===== config.mk =====
export PLATFORM = asap7
export DESIGN_NAME = fetch_queue
export DESIGN_NICKNAME = d
export VERILOG_FILES = /design/src/rtl/fetch_queue_pkg.sv /design/src/rtl/fetch_queue_mem.sv /design/src/rtl/fetch_queue.sv
export SDC_FILE = /design/constraint.sdc
export NUM_CORES = 1
export LEC_CHECK = 0
export BUFFER_PORTS_ARGS = -buffer_cell BUFx2_ASAP7_75t_R
export CELL_PAD_IN_SITES_DETAIL_PLACEMENT = 1
export CELL_PAD_IN_SITES_GLOBAL_PLACEMENT = 1
export CORE_ASPECT_RATIO = 1.4
export CORE_MARGIN = 2.5
export CORE_UTILIZATION = 35
export CORNER = TC
export CTS_CLUSTER_DIAMETER = 8
export CTS_CLUSTER_SIZE = 20
export DETAILED_ROUTE_END_ITERATION = 10
export PLACE_DENSITY = 0.64
export SKIP_LAST_GASP = 1
export SYNTH_ARGS = -nofsm -noshare
export SYNTH_HDL_FRONTEND = slang
export SYNTH_SLANG_ARGS = --single-unit

===== constraint.sdc =====
# times in ps, capacitances in fF
create_clock -name Clk -period 460 [get_ports Clk]
set_input_delay 46 -clock Clk [delete_from_list [all_inputs] [get_ports Clk]]
set_output_delay 46 -clock Clk [all_outputs]
set_load 1 [all_outputs]

===== src/rtl/fetch_queue_pkg.sv =====
// fetch_queue_pkg: shared IF/ID entry defaults and queue control types.
package fetch_queue_pkg;
    localparam int DEF_INSTR_W = 32;
    localparam int DEF_PC_W = 32;
    localparam int DEF_DEPTH = 4;
    localparam logic [31:0] DEF_NOP_INSTR = 32'h0100_0000;
    typedef enum logic [1:0] {FL_NONE, FL_ALL, FL_KEEP} flush_e;
endpackage


===== src/rtl/fetch_queue_mem.sv =====
// fetch_queue_mem: entry storage with synchronous write and asynchronous read, no reset.
module fetch_queue_mem #(
    parameter int W = 64,
    parameter int DEPTH = 4,
    parameter int AW = $clog2(DEPTH)
) (
    input  logic          clk,
    input  logic          we,
    input  logic [AW-1:0] waddr,
    input  logic [W-1:0]  wdata,
    input  logic [AW-1:0] raddr,
    output logic [W-1:0]  rdata
);
    logic [W-1:0] mem [DEPTH];

    always_ff @(posedge clk) begin
        if (we) mem[waddr] <= wdata;
    end

    assign rdata = mem[raddr];
endmodule


===== src/rtl/fetch_queue.sv =====
// fetch_queue: show-ahead IF/ID instruction queue with stall, flush and delay-slot flush.
module fetch_queue
    import fetch_queue_pkg::*;
#(
    parameter int INSTR_W = DEF_INSTR_W,
    parameter int PC_W = DEF_PC_W,
    parameter int DEPTH = DEF_DEPTH,
    parameter logic [INSTR_W-1:0] NOP_INSTR = INSTR_W'(DEF_NOP_INSTR),
    parameter int AW = $clog2(DEPTH),
    parameter int CW = $clog2(DEPTH + 1)
) (
    input  logic               Clk,
    input  logic               R,
    input  logic               push_valid,
    output logic               push_ready,
    input  logic [INSTR_W-1:0] push_instr,
    input  logic [PC_W-1:0]    push_pc,
    input  logic               pop_en,
    output logic               pop_valid,
    output logic [INSTR_W-1:0] pop_instr,
    output logic [PC_W-1:0]    pop_pc,
    input  logic               flush,
    input  logic               flush_keep,
    output logic [CW-1:0]      count
);
    logic [AW-1:0] rd_ptr, wr_ptr, rd_nxt;
    logic [INSTR_W+PC_W-1:0] head;
    logic empty, do_push, do_pop;
    flush_e mode;

    assign empty = count == '0;
    assign push_ready = count != CW'(DEPTH);
    assign pop_valid = !empty;
    assign do_pop = pop_en && !empty;
    // flush wins over push, so a flushed cycle never writes storage
    assign do_push = push_valid && push_ready && !flush;
    assign rd_nxt = rd_ptr + AW'(do_pop);

    always_comb begin
        mode = FL_NONE;
        if (flush) mode = (flush_keep && !do_pop && !empty) ? FL_KEEP : FL_ALL;
    end

    always_ff @(posedge Clk or negedge R) begin
        if (!R) begin
            rd_ptr <= '0;
            wr_ptr <= '0;
            count <= '0;
        end else begin
            rd_ptr <= rd_nxt;
            if (mode == FL_KEEP) begin
                wr_ptr <= rd_ptr + AW'(1);
                count <= CW'(1);
            end else if (mode == FL_ALL) begin
                wr_ptr <= rd_nxt;
                count <= '0;
            end else begin
                wr_ptr <= wr_ptr + AW'(do_push);
                count <= count + CW'(do_push) - CW'(do_pop);
            end
        end
    end

    fetch_queue_mem #(.W(INSTR_W + PC_W), .DEPTH(DEPTH)) u_mem (
        .clk   (Clk),
        .we    (do_push),
        .waddr (wr_ptr),
        .wdata ({push_instr, push_pc}),
        .raddr (rd_ptr),
        .rdata (head)
    );

    assign pop_instr = empty ? NOP_INSTR : head[PC_W +: INSTR_W];
    assign pop_pc = empty ? '0 : head[PC_W-1:0];
endmodule


==> impl_metrics.tcl, run 1 <==
set metrics [dict create \
    run_status "finished clean" \
    timing.final.hold_violations 0 \
    final_min_period_over_clock_period_pct 99.8 \
    timing.setup.critical_path_class "reg2out" \
    antenna_left 0 \
    finClkSkew_ps 8.87 \
    wl_per_cell_um 2.71 \
    timing.critical_path.required_ps 414 \
    die_width_um 24.8 \
    dr_total_vias 14500 \
    synth_largest_area_cell "DFFHQNx1" \
    die_height_um 32.7 \
    synth_warnings 1 \
    synth.avg_cell_area_um2 0.123 \
    nNetsFinal 1744 \
    synth_ff_type "DFFHQNx1" \
    vdd_ir_drop_max_v 0.00673 \
    timing.reg2reg.worst_path_depth 4 \
    worst_r2r_startpoint "wr_ptr[1]" \
    finalPower_mw 4.14 \
    final_layout_size_suffix_gt1_share_pct 41.5 \
    synth_top_cells_by_area "DFFHQNx1, AND4x1, AO21x2" \
    max_clock_freq_mhz 2180 \
    slew_headroom_pct 17.8 \
    fillerInstances 3303 \
    finalWirelength_um 5130 \
    syn-cell-area_um2 192 \
    setup.worst_path.start_class "flop" \
    final-setup-viol-count 0 \
    rows 101 \
    areaGrowthSynthToFinish_pct 12.7 \
    num_antenna_cells 0 \
    cts-htree-levels 1 \
    min_to "count[0]" \
    grt_max_degree 212 \
    avgViaCountPerCell 7.66 \
    cts-root-to-sink-buffers 3 \
    worstSetupEndpointType "primary output" \
    fraction_of_registers_with_async_set_reset_pct 2.66 \
    ff2ff_setup_slack_ps 75 \
    floorplan.initialDensity_pct 35.7 \
    clkTransAtPathRegs_ps 15 \
    gpl.final_weighted_congestion 0.520 \
    worst-path-max-fanout 98 \
    grt_first_pass_wirelength_um 7640 \
    post_synth_inst_count 1566 \
    cell_by_cell_listing_of_the_critical_path "BUFx24 -> BUFx24 -> NAND2x1 -> OA211x2 -> OA21x2 -> BUFx2" \
    drc 0 \
    min-delay-start "flush" \
    worst_path_largest_cell_delay_ps 73 \
    synth.yosys.seq_area_share_pct 40.3 \
    worst_ep_arrival_time_ps 413 \
    final_max_slew_viol_count 0 \
    synth.ff_latch_count 263 \
    synth.top_cell.area_share_pct 38.9 \
    port-buffer-count 138 \
    totalNegativeSetupSlack_ps 0 \
    post_detailed_placement_half_perimeter_wirelength_um 2820 \
    grt_pass1_vias 13700 \
    clk-insertion-delay-late_ps 94 \
    timing.critical_path.mode_cell "BUFx24" \
    dr.pass1.iters 4 \
    tritoncts "built" \
    p_leak_nw 183 \
    coreArea_um2 537 \
    power_per_cell_area_mw_per_mm2 19200 \
    drv.max_cap_violation_count 0 \
    fin_crit_ps 459 \
    cts.sink_count 263 \
    timing.critical_path.slowest_stage_cell "DFFASRHQNx1" \
    worstReg2RegEnd "u_mem.mem[3][17]" \
    design.die.area_um2 811 \
    cts_inserted_buffers 24 \
    root_buffer "BUFx8" \
    tightest_slew_ps 263 \
    synth.lib_cells_used.distinct 30 \
    drt_first_iter_violations 313 \
    hp-class "in2reg" \
    io_pins 139 \
    grt_util_all_layers_pct 7.21 \
    globalRoute.totalOverflow 0 \
    unrepaired_setup_endpoints_after_global_routing "no" \
    timing.hold.worst_path_depth 4 \
]
-- synth_stat cells, drive strengths merged, types with 3 or more instances --
cell	instances
AND4	255
DFFHQN	256
NOR2	3
AND2	7
OR3	7
NAND2	130
AO21	252
AOI21	6
OA21	66
XNOR2	5
AND3	3
INV	265
OA211	128
DFFASRHQN	7
BUF	164
-- final cells by class --
| cell class | instances | area [um2] | share of cell area (%) |
|---|---|---|---|
| Sequential cell | 263 | 77.3 | 35.7 |
| Inverter | 265 | 11.7 | 5.41 |
| Timing Repair Buffer | 239 | 19.2 | 8.90 |
| Tie cell | 7 | 0.306 | 0.142 |
| Multi-Input combinational cell | 873 | 89.1 | 41.2 |
| Clock buffer | 27 | 7.89 | 3.65 |
| Tap cell | 202 | 5.89 | 2.72 |
| Clock inverter | 16 | 4.81 | 2.23 |
-- through the flow --
step                      hold WS, ps  setup WS, ps  instances  cell area [um2]  util [%]
after detailed placement         47.7           105       1770              197      36.7
final                            4.86          1.15       1892              216      40.2
after global routing            0.655         0.642       1892              216      40.2
after CTS                      0.0803          1.80       1890              215      40.1
after global placement           47.5          73.8       1770              197      36.7
after floorplan                  24.8           126       1572              192         -
-- state kept, by name, summed over array words and instances (netlist names) --
register and count:
u_mem.mem 256, count 3, rd_ptr 2, wr_ptr 2
-- layout by cell type, fill, tap and decap left out, types with 3 or more instances in the layout --
cell type / Yosys / layout
BUFx8: 0 / 3
BUFx2: 131 / 216
XNOR2x2: 5 / 5
AO21x2: 205 / 205
NOR2x1: 3 / 3
BUFx6f: 23 / 5
DFFASRHQNx1: 7 / 7
CKINVDCx9p33: 0 / 3
DFFHQNx1: 256 / 256
AND4x1: 255 / 255
AND3x1: 3 / 3
OR3x1: 7 / 7
INVx2: 1 / 3
OA21x2: 66 / 66
AOI21x1: 6 / 6
NAND2x1: 130 / 130
OA211x2: 128 / 128
TIEHIx1: 1 / 7
BUFx24: 0 / 3
CKINVDCx6p67: 0 / 4
AND2x2: 6 / 6
BUFx16f: 0 / 22
INVx1: 264 / 260
AO21x1: 47 / 47
BUFx3: 9 / 13
-- worst max-delay path, delay by kind of cell (launching register included) --
kind | cells | cell delay, ps
AO/OA/AOI/OAI | 2 | 53
buffers and inverters | 3 | 115
flip-flops | 1 | 73
AND/OR/NAND/NOR | 1 | 24
-- report_power, final --
| part | switching (mW) | leakage, nW | internal, mW |
|---|---|---|---|
| sequential | 0.166 | 59.9 | 1.29 |
| clock | 0.341 | 15.6 | 0.397 |
| combinational | 0.979 | 107 | 0.966 |
| total | 1.49 | 183 | 2.66 |
-- routing by layer --
layer	GRT usage [%]	routed length, um
M3	15.1	2490
M7	0	0
M6	0	0
M2	16.7	2150
M5	1.45	135
M4	1.62	357
-- kinds of logic (layout without fill, tap and decap cells) --
kind of cell	count (synthesis)	after routing	synth area share, %
AOI/OAI and AO/OA	459	459	25.3
buffers and inverters	429	547	13.2
and+or+nand+nor	407	407	20.5
DFF	263	263	40.3
xor gates and xnor gates	6	6	0.502
adders and majority gates	1	1	0.106
other	1	7	0.0228
-- worst max-delay path by stage --
stage / from / end / cells past startpoint
6_report: rd_ptr[1] / pop_pc[23] / 6
5_1_grt: rd_ptr[1] / pop_pc[25] / 6
4_1_cts: count[0] / pop_pc[29] / 5
3_5_place_dp: wr_ptr[1] / u_mem.mem[2][16] / 4
3_3_place_gp: wr_ptr[1] / u_mem.mem[3][29] / 4
2_1_floorplan: count[0] / count[2] / 9
-- repair_timing --
| item | in CTS | in global routing |
|---|---|---|
| hold endpoints to repair | 268 | 0 |
| resized for setup | 0 | 1 |
| hold buffers | 77 | 0 |
| setup endpoints to repair | 0 | 60 |
| setup buffers | 0 | 0 |
No activity file was read; power rests on OpenSTA's default activity.
==> run 2: changes to the inputs <==
--- a/config.mk
+++ b/config.mk
@@ -10,12 +10,13 @@
 export CELL_PAD_IN_SITES_GLOBAL_PLACEMENT = 1
 export CORE_ASPECT_RATIO = 1.4
 export CORE_MARGIN = 2.5
-export CORE_UTILIZATION = 35
+export CORE_UTILIZATION = 30
 export CORNER = TC
 export CTS_CLUSTER_DIAMETER = 8
 export CTS_CLUSTER_SIZE = 20
 export DETAILED_ROUTE_END_ITERATION = 10
-export PLACE_DENSITY = 0.64
+export GPL_TIMING_DRIVEN = 0
+export PLACE_DENSITY = 0.69
 export SKIP_LAST_GASP = 1
 export SYNTH_ARGS = -nofsm -noshare
 export SYNTH_HDL_FRONTEND = slang
==> run 2 against run 1 <==
Net effect: via count grew 4.9%; combinational power grew 8%; maximum frequency rose by 3.2%; worst hold slack lost 2.7 ps; highest routed layer unchanged; clock power decreased by 24%; non-clock buffer count increased by 126; critical path depth did not move; sequential power hardly changed; flip-flop and latch count unchanged; clock-buffer cell count fell by 4; largest power group unchanged; setup slack better by 14 ps; cell count grew 6.9%; critical path type unchanged.
==> impl_metrics.tcl, run 2 (synthesis results as in run 1) <==
set metrics [dict create \
    run_status "finished clean" \
    drt_first_iter_violations 345 \
    hp-class "in2reg" \
    tightest_slew_ps 99.4 \
    totalNegativeSetupSlack_ps 0 \
    unrepaired_setup_endpoints_after_global_routing "no" \
    timing.reg2reg.worst_path_depth 9 \
    timing.hold.ws_ps 2.13 \
    dr_total_vias 15200 \
    timing.setup.critical_path_class "reg2out" \
    layout_common_cells "BUFx2, INVx1, DFFHQNx1" \
    total_switching_power_mw 1.51 \
    critPathLaunch "count[0]" \
    max_clock_freq_mhz 2250 \
    timing.hold.worst_path_depth 3 \
    gpl.final_weighted_congestion 0.566 \
    finish.utilization_pct 34.9 \
    worstSetupEndpointType "primary output" \
    cts_inserted_buffers 19 \
    post_cts_setup_inserts 0 \
    drv.max_cap_violation_count 0 \
    die_height_um 34.9 \
    worst-path-max-fanout 10 \
    grt_first_pass_wirelength_um 8740 \
    worstReg2RegEnd "count[2]" \
    final_min_period_over_clock_period_pct 96.7 \
    seqPwrFrac_pct 35.4 \
    rows 110 \
    cts-root-to-sink-buffers 3 \
    layout.area.seq_um2 77.3 \
    io_pins 139 \
    fillerInstances 3746 \
    drc 0 \
    num_antenna_cells 0 \
    slew_headroom_pct 68.9 \
    post_detailed_placement_half_perimeter_wirelength_um 4420 \
    globalRoute.totalOverflow 0 \
    min-delay-start "push_pc[0]" \
    instances_no_fill 2022 \
    timing.critical_path.slowest_stage_cell "DFFASRHQNx1" \
    worst-path-buf-inv 4 \
    final_layout_size_suffix_gt1_share_pct 44.9 \
    power_per_cell_area_mw_per_mm2 18700 \
    pwr-share-comb_pct 51.0 \
    share_clk_of_total_power_pct 13.5 \
    design.die.area_um2 921 \
    multiInputGateArea_um2 89.1 \
    areaGrowthSynthToFinish_pct 15.1 \
    wl_per_cell_um 2.98 \
    largest_register_ffs 256 \
    port-buffer-count 136 \
    dp_cells 1928 \
    timing.final.hold_violations 0 \
    coreArea_um2 634 \
    finalWirelength_um 6030 \
    p_int_mw 2.61 \
    worst_r2r_startpoint "count[0]" \
    ff2ff_setup_slack_ps 97 \
    top_regs "u_mem.mem (256), count (3)" \
    finalPower_mw 4.12 \
    grt_pass1_vias 14500 \
    grt_max_degree 21 \
    route.layer.m2.wl_um 2330 \
    clkTransAtPathRegs_ps 19 \
    fin_crit_ps 445 \
    finClkSkew_ps 9.40 \
    vdd_ir_drop_max_v 0.00597 \
    final_max_slew_viol_count 0 \
    root_buffer "BUFx8" \
    p_leak_nw 189 \
    timing.critical_path.mode_cell "BUFx2" \
    antenna_left 0 \
    power_switching_share_pct 36.6 \
    most_frequent_standard_cell_in_the_layout_excluding_fill_and_tap_cells "BUFx2" \
    timing.critical_path.required_ps 414 \
    cell_by_cell_listing_of_the_critical_path "AND3x1 -> INVx1 -> BUFx2 -> BUFx2 -> OA21x2 -> BUFx2" \
    avgViaCountPerCell 7.51 \
    final-setup-viol-count 0 \
    register_name_with_the_most_flops "u_mem.mem" \
    crit_family "buffers and inverters" \
    cts-htree-levels 1 \
    nNetsFinal 1865 \
    setup.worst_path.start_class "flop" \
    floorplan.initialDensity_pct 30.3 \
    route.m3.wl_um 3090 \
    clk-insertion-delay-late_ps 89 \
    dr.pass1.iters 4 \
    grt_util_all_layers_pct 7.49 \
    die_width_um 26.4 \
    worst_ep_arrival_time_ps 399 \
    detailroute.wirelength.m4_um 415 \
    min_to "u_mem.mem[0][0]" \
    worst_path_largest_cell_delay_ps 75 \
    cts.sink_count 263 \
    tritoncts "built" \
]
-- run 2: cell types whose count changed in the layout (fill, tap and decap cells not counted), sizes merged --
cell | before | now
BUF | 266 | 388
CKINVDC | 12 | 4
INV | 269 | 267
-- run 2: routing by layer --
layer  GRT usage [%]  part of all wire, %  up-vias
M7                 0                    0        -
M6                 0                    0        0
M4              1.67                  6.9      112
M5              1.75                  3.1        0
M2              16.0                   39     8565
M1                 -                    -     5839
M3              16.5                   51      679
-- run 2: how the worst max path moves through the flow --
stage	cells after the start	end	slack (ps)
global placement	9	count[2]	102
global route	6	pop_instr[6]	5
finish	6	pop_instr[6]	15
CTS	6	pop_instr[6]	16
detailed placement	9	count[2]	100
floorplan	9	count[2]	126
-- run 2: tightest hold or removal path, delay by kind of cell --
family / cells / cell delay (ps)
buf+inv: 1 / 21
compound gates: 1 / 19
simple gates: 1 / 19
-- run 2: power by group through the flow --
stage          clock network (mW)  registers [mW]  logic (mW)
2_1_floorplan                   0            1.47        1.61
3_3_place_gp                    0            1.48        2.08
3_5_place_dp                    0            1.49        2.10
4_1_cts                     0.559            1.46        2.12
5_1_grt                     0.579            1.48        2.22
6_report                    0.558            1.46        2.10
-- run 2: layout make-up --
type / count / share of cell area (%)
buffer: 164 / 6.25
multi-input combinational: 873 / 40.3
clock inverter: 6 / 0.706
tap: 220 / 2.90
clock buffer: 23 / 2.77
timing repair buffer: 201 / 6.63
tie: 7 / 0.139
inverter: 265 / 5.25
sequential: 263 / 35.0
-- run 2: what timing repair did --
item | in CTS | in global routing
gates resized for setup | 0 | 0
hold endpoints to repair | 234 | 2
hold buffers | 64 | 1
-- run 2: through the flow --
stage,instance area (um2),worst slack [ps]
floorplan,192,126
global placement,208,102
detailed placement,208,100
CTS,221,16.1
global route,221,4.79
finish,221,15.4
==> run 3: changes to the inputs <==
--- a/config.mk
+++ b/config.mk
@@ -5,6 +5,7 @@
 export SDC_FILE = /design/constraint.sdc
 export NUM_CORES = 1
 export LEC_CHECK = 0
+export ABC_AREA = 1
 export BUFFER_PORTS_ARGS = -buffer_cell BUFx2_ASAP7_75t_R
 export CELL_PAD_IN_SITES_DETAIL_PLACEMENT = 1
 export CELL_PAD_IN_SITES_GLOBAL_PLACEMENT = 1
==> run 3 against run 2 <==
Net effect: register-to-register slack better by 50 ps; global-route usage down 0.93 points; clock power down 5.4%; total power down 1.7%; via count down 20%; area after synthesis down 9.4%; critical path depth up 1; combinational power down 5%; routed wire length down 22%; maximum frequency up 4.5%; synthesized cell count down 20%; critical path type unchanged; critical endpoint is now pop_instr[18]; largest power group unchanged.
==> impl_metrics.tcl, run 3 <==
set metrics [dict create \
    finClkSkew_ps 6.51 \
    worst_r2r_startpoint "count[0]" \
    synth_largest_area_cell "DFFHQNx1" \
    layout.area.seq_um2 77.3 \
    areaGrowthSynthToFinish_pct 18.2 \
    post_detailed_placement_half_perimeter_wirelength_um 3410 \
    die_height_um 33.5 \
    wl_per_cell_um 2.69 \
    synth_most_common_cell "AO21x1" \
    timing.setup.critical_path_class "reg2out" \
    drc 0 \
    cts.hold.buffers_added 96 \
    tritoncts "built" \
    grt_first_pass_wirelength_um 7020 \
    fillerInstances 3322 \
    pwr-share-comb_pct 49.4 \
    fraction_of_registers_with_async_set_reset_pct 2.66 \
    layout_common_cells "BUFx2, AO21x1, DFFHQNx1" \
    finalWirelength_um 4700 \
    ff2ff_setup_slack_ps 147 \
    instances_no_fill 1749 \
    post_cts_setup_inserts 0 \
    vdd_ir_drop_max_v 0.00386 \
    design.die.area_um2 849 \
    final_min_period_over_clock_period_pct 92.5 \
    timing.hold.ws_ps 4.14 \
    cts.sink_count 263 \
    synth_top_cells_by_area "DFFHQNx1, AO21x1, OA21x2" \
    final_cell_area_um2 206 \
    grt_util_all_layers_pct 6.56 \
    cts-root-to-sink-buffers 3 \
    total_switching_power_mw 1.39 \
    max_clock_freq_mhz 2350 \
    dp_cells 1607 \
    slew_headroom_pct 76.7 \
    p_int_mw 2.66 \
    synth.lib_cells_used.distinct 28 \
    post_cts_sizing_count 0 \
    power_per_cell_area_mw_per_mm2 19700 \
    finish.utilization_pct 36.0 \
    fin_crit_ps 425 \
    timing.critical_path.required_ps 414 \
    worst_ep_arrival_time_ps 379 \
    final_layout_size_suffix_gt1_share_pct 41.6 \
    synth_warnings 1 \
    syn-cell-area_um2 174 \
    timing.final.hold_violations 0 \
    grt_max_degree 21 \
    worstSetupEndpointType "primary output" \
    synth.yosys.seq_area_share_pct 44.5 \
    drt_first_iter_violations 161 \
    totalNegativeSetupSlack_ps 0 \
    grt_pass1_vias 12000 \
    rows 104 \
    floorplan.initialDensity_pct 30.5 \
    clkTransAtPathRegs_ps 15 \
    worstReg2RegEnd "count[2]" \
    gpl.final_weighted_congestion 0.542 \
    run_status "finished clean" \
    cts-htree-levels 1 \
    worst-path-max-fanout 10 \
    root_buffer "BUFx8" \
    num_antenna_cells 0 \
    multiInputGateArea_um2 82.9 \
    min-delay-start "push_pc[27]" \
    io_pins 139 \
    synth.top_cell.area_share_pct 42.9 \
    synth_top_cells_by_count "AO21x1, DFFHQNx1, NAND2x1, OA21x2, NOR2x1" \
    placement_stage_cell_area_um2 190 \
    critical_path.endpoint "pop_instr[18]" \
    preCtsSetupSlack_ps 120 \
    final_max_slew_viol_count 0 \
    synth_ff_type "DFFHQNx1" \
    synth.ff_latch_count 263 \
    dr_total_vias 12100 \
    unrepaired_setup_endpoints_after_global_routing "no" \
    dr.pass1.iters 4 \
    clk-insertion-delay-late_ps 86 \
    coreArea_um2 570 \
    tightest_slew_ps 74.7 \
    setup.worst_path.start_class "flop" \
    antenna_left 0 \
    seqPwrFrac_pct 37.6 \
    final-setup-viol-count 0 \
    register_name_with_the_most_flops "u_mem.mem" \
    most_frequent_standard_cell_in_the_layout_excluding_fill_and_tap_cells "BUFx2" \
    critPathLaunch "rd_ptr[1]" \
    post-route-worst-setup-slack_ps 34.6 \
    die_width_um 25.3 \
    hp-class "in2reg" \
    share_clk_of_total_power_pct 13.0 \
    cts_inserted_buffers 18 \
    synth.avg_cell_area_um2 0.139 \
    port-buffer-count 138 \
    drv.max_cap_violation_count 0 \
    timing.reg2reg.worst_path_depth 8 \
    avgViaCountPerCell 6.91 \
    top_regs "u_mem.mem (256), count (3)" \
    post_synth_inst_count 1255 \
    power_switching_share_pct 34.4 \
    finalPower_mw 4.05 \
    largest_register_ffs 256 \
    p_leak_nw 179 \
    globalRoute.totalOverflow 0 \
    nNetsFinal 1606 \
]
## run 3: cell types whose count changed after synthesis, moves of 128 or more
| cell | previous run | this run |
|---|---|---|
| INVx1 | 264 | 10 |
| AO21x1 | 47 | 277 |
| AO21x2 | 205 | 39 |
| OA21x2 | 66 | 197 |
| AND4x1 | 255 | 0 |
| OA211x2 | 128 | 0 |
## run 3: worst min-delay path by stage
stage                            end  slack [ps]  cells past startpoint
finish              u_mem.mem[2][27]           4                      3
global route        u_mem.mem[0][44]        0.01                      3
CTS                 u_mem.mem[3][47]        0.01                      3
detailed placement         wr_ptr[1]          47                      1
global placement            count[2]          47                      1
floorplan                   count[0]          25                      0
## run 3: cell families (layout without fill, tap and decap cells)
family | after synthesis | in the layout | synth area share [%]
buffers and inverters | 117 | 397 | 7.81
adders and majority gates | 1 | 1 | 0.117
AOI/OAI and AO/OA | 586 | 586 | 32.7
xor gates and xnor gates | 6 | 6 | 0.554
other | 1 | 7 | 0.0252
DFF | 263 | 263 | 44.5
and+or+nand+nor | 281 | 281 | 14.3
## run 3: cell type report
| class | count | share of cell area, % |
|---|---|---|
| Sequential cell | 263 | 37.6 |
| Tie cell | 7 | 0.149 |
| Clock buffer | 22 | 2.90 |
| Inverter | 12 | 0.284 |
| Buffer | 105 | 6.32 |
| Tap cell | 208 | 2.95 |
| Clock inverter | 4 | 0.426 |
| Multi-Input combinational cell | 874 | 40.3 |
| Timing Repair Buffer | 254 | 9.01 |
## run 3: per-layer routing
metal  wire length, um  vias to the layer above  global-route usage (%)
M7                   0                        -                       0
M1                   -                     4792                       -
M2                1790                     6765                    13.8
M4                 340                      107                    1.85
M3                2430                      427                    14.4
M5                 145                        0                    1.47
M6                   0                        0                       0
## run 3: critical path: stages (launching register included)
cell and delay (ps):
DFFASRHQNx1 82, INVx1 24, BUFx2 40, BUFx2 44, AO21x1 28, AO21x1 24, AOI21x1 18, BUFx2 26
## run 3: power groups by stage
stage | logic (mW) | clock network (mW) | registers (mW)
3_3_place_gp | 2.00 | 0 | 1.54
2_1_floorplan | 1.58 | 0 | 1.52
6_report | 2.00 | 0.528 | 1.52
3_5_place_dp | 2.02 | 0 | 1.54
5_1_grt | 2.13 | 0.555 | 1.54
4_1_cts | 2.04 | 0.536 | 1.52
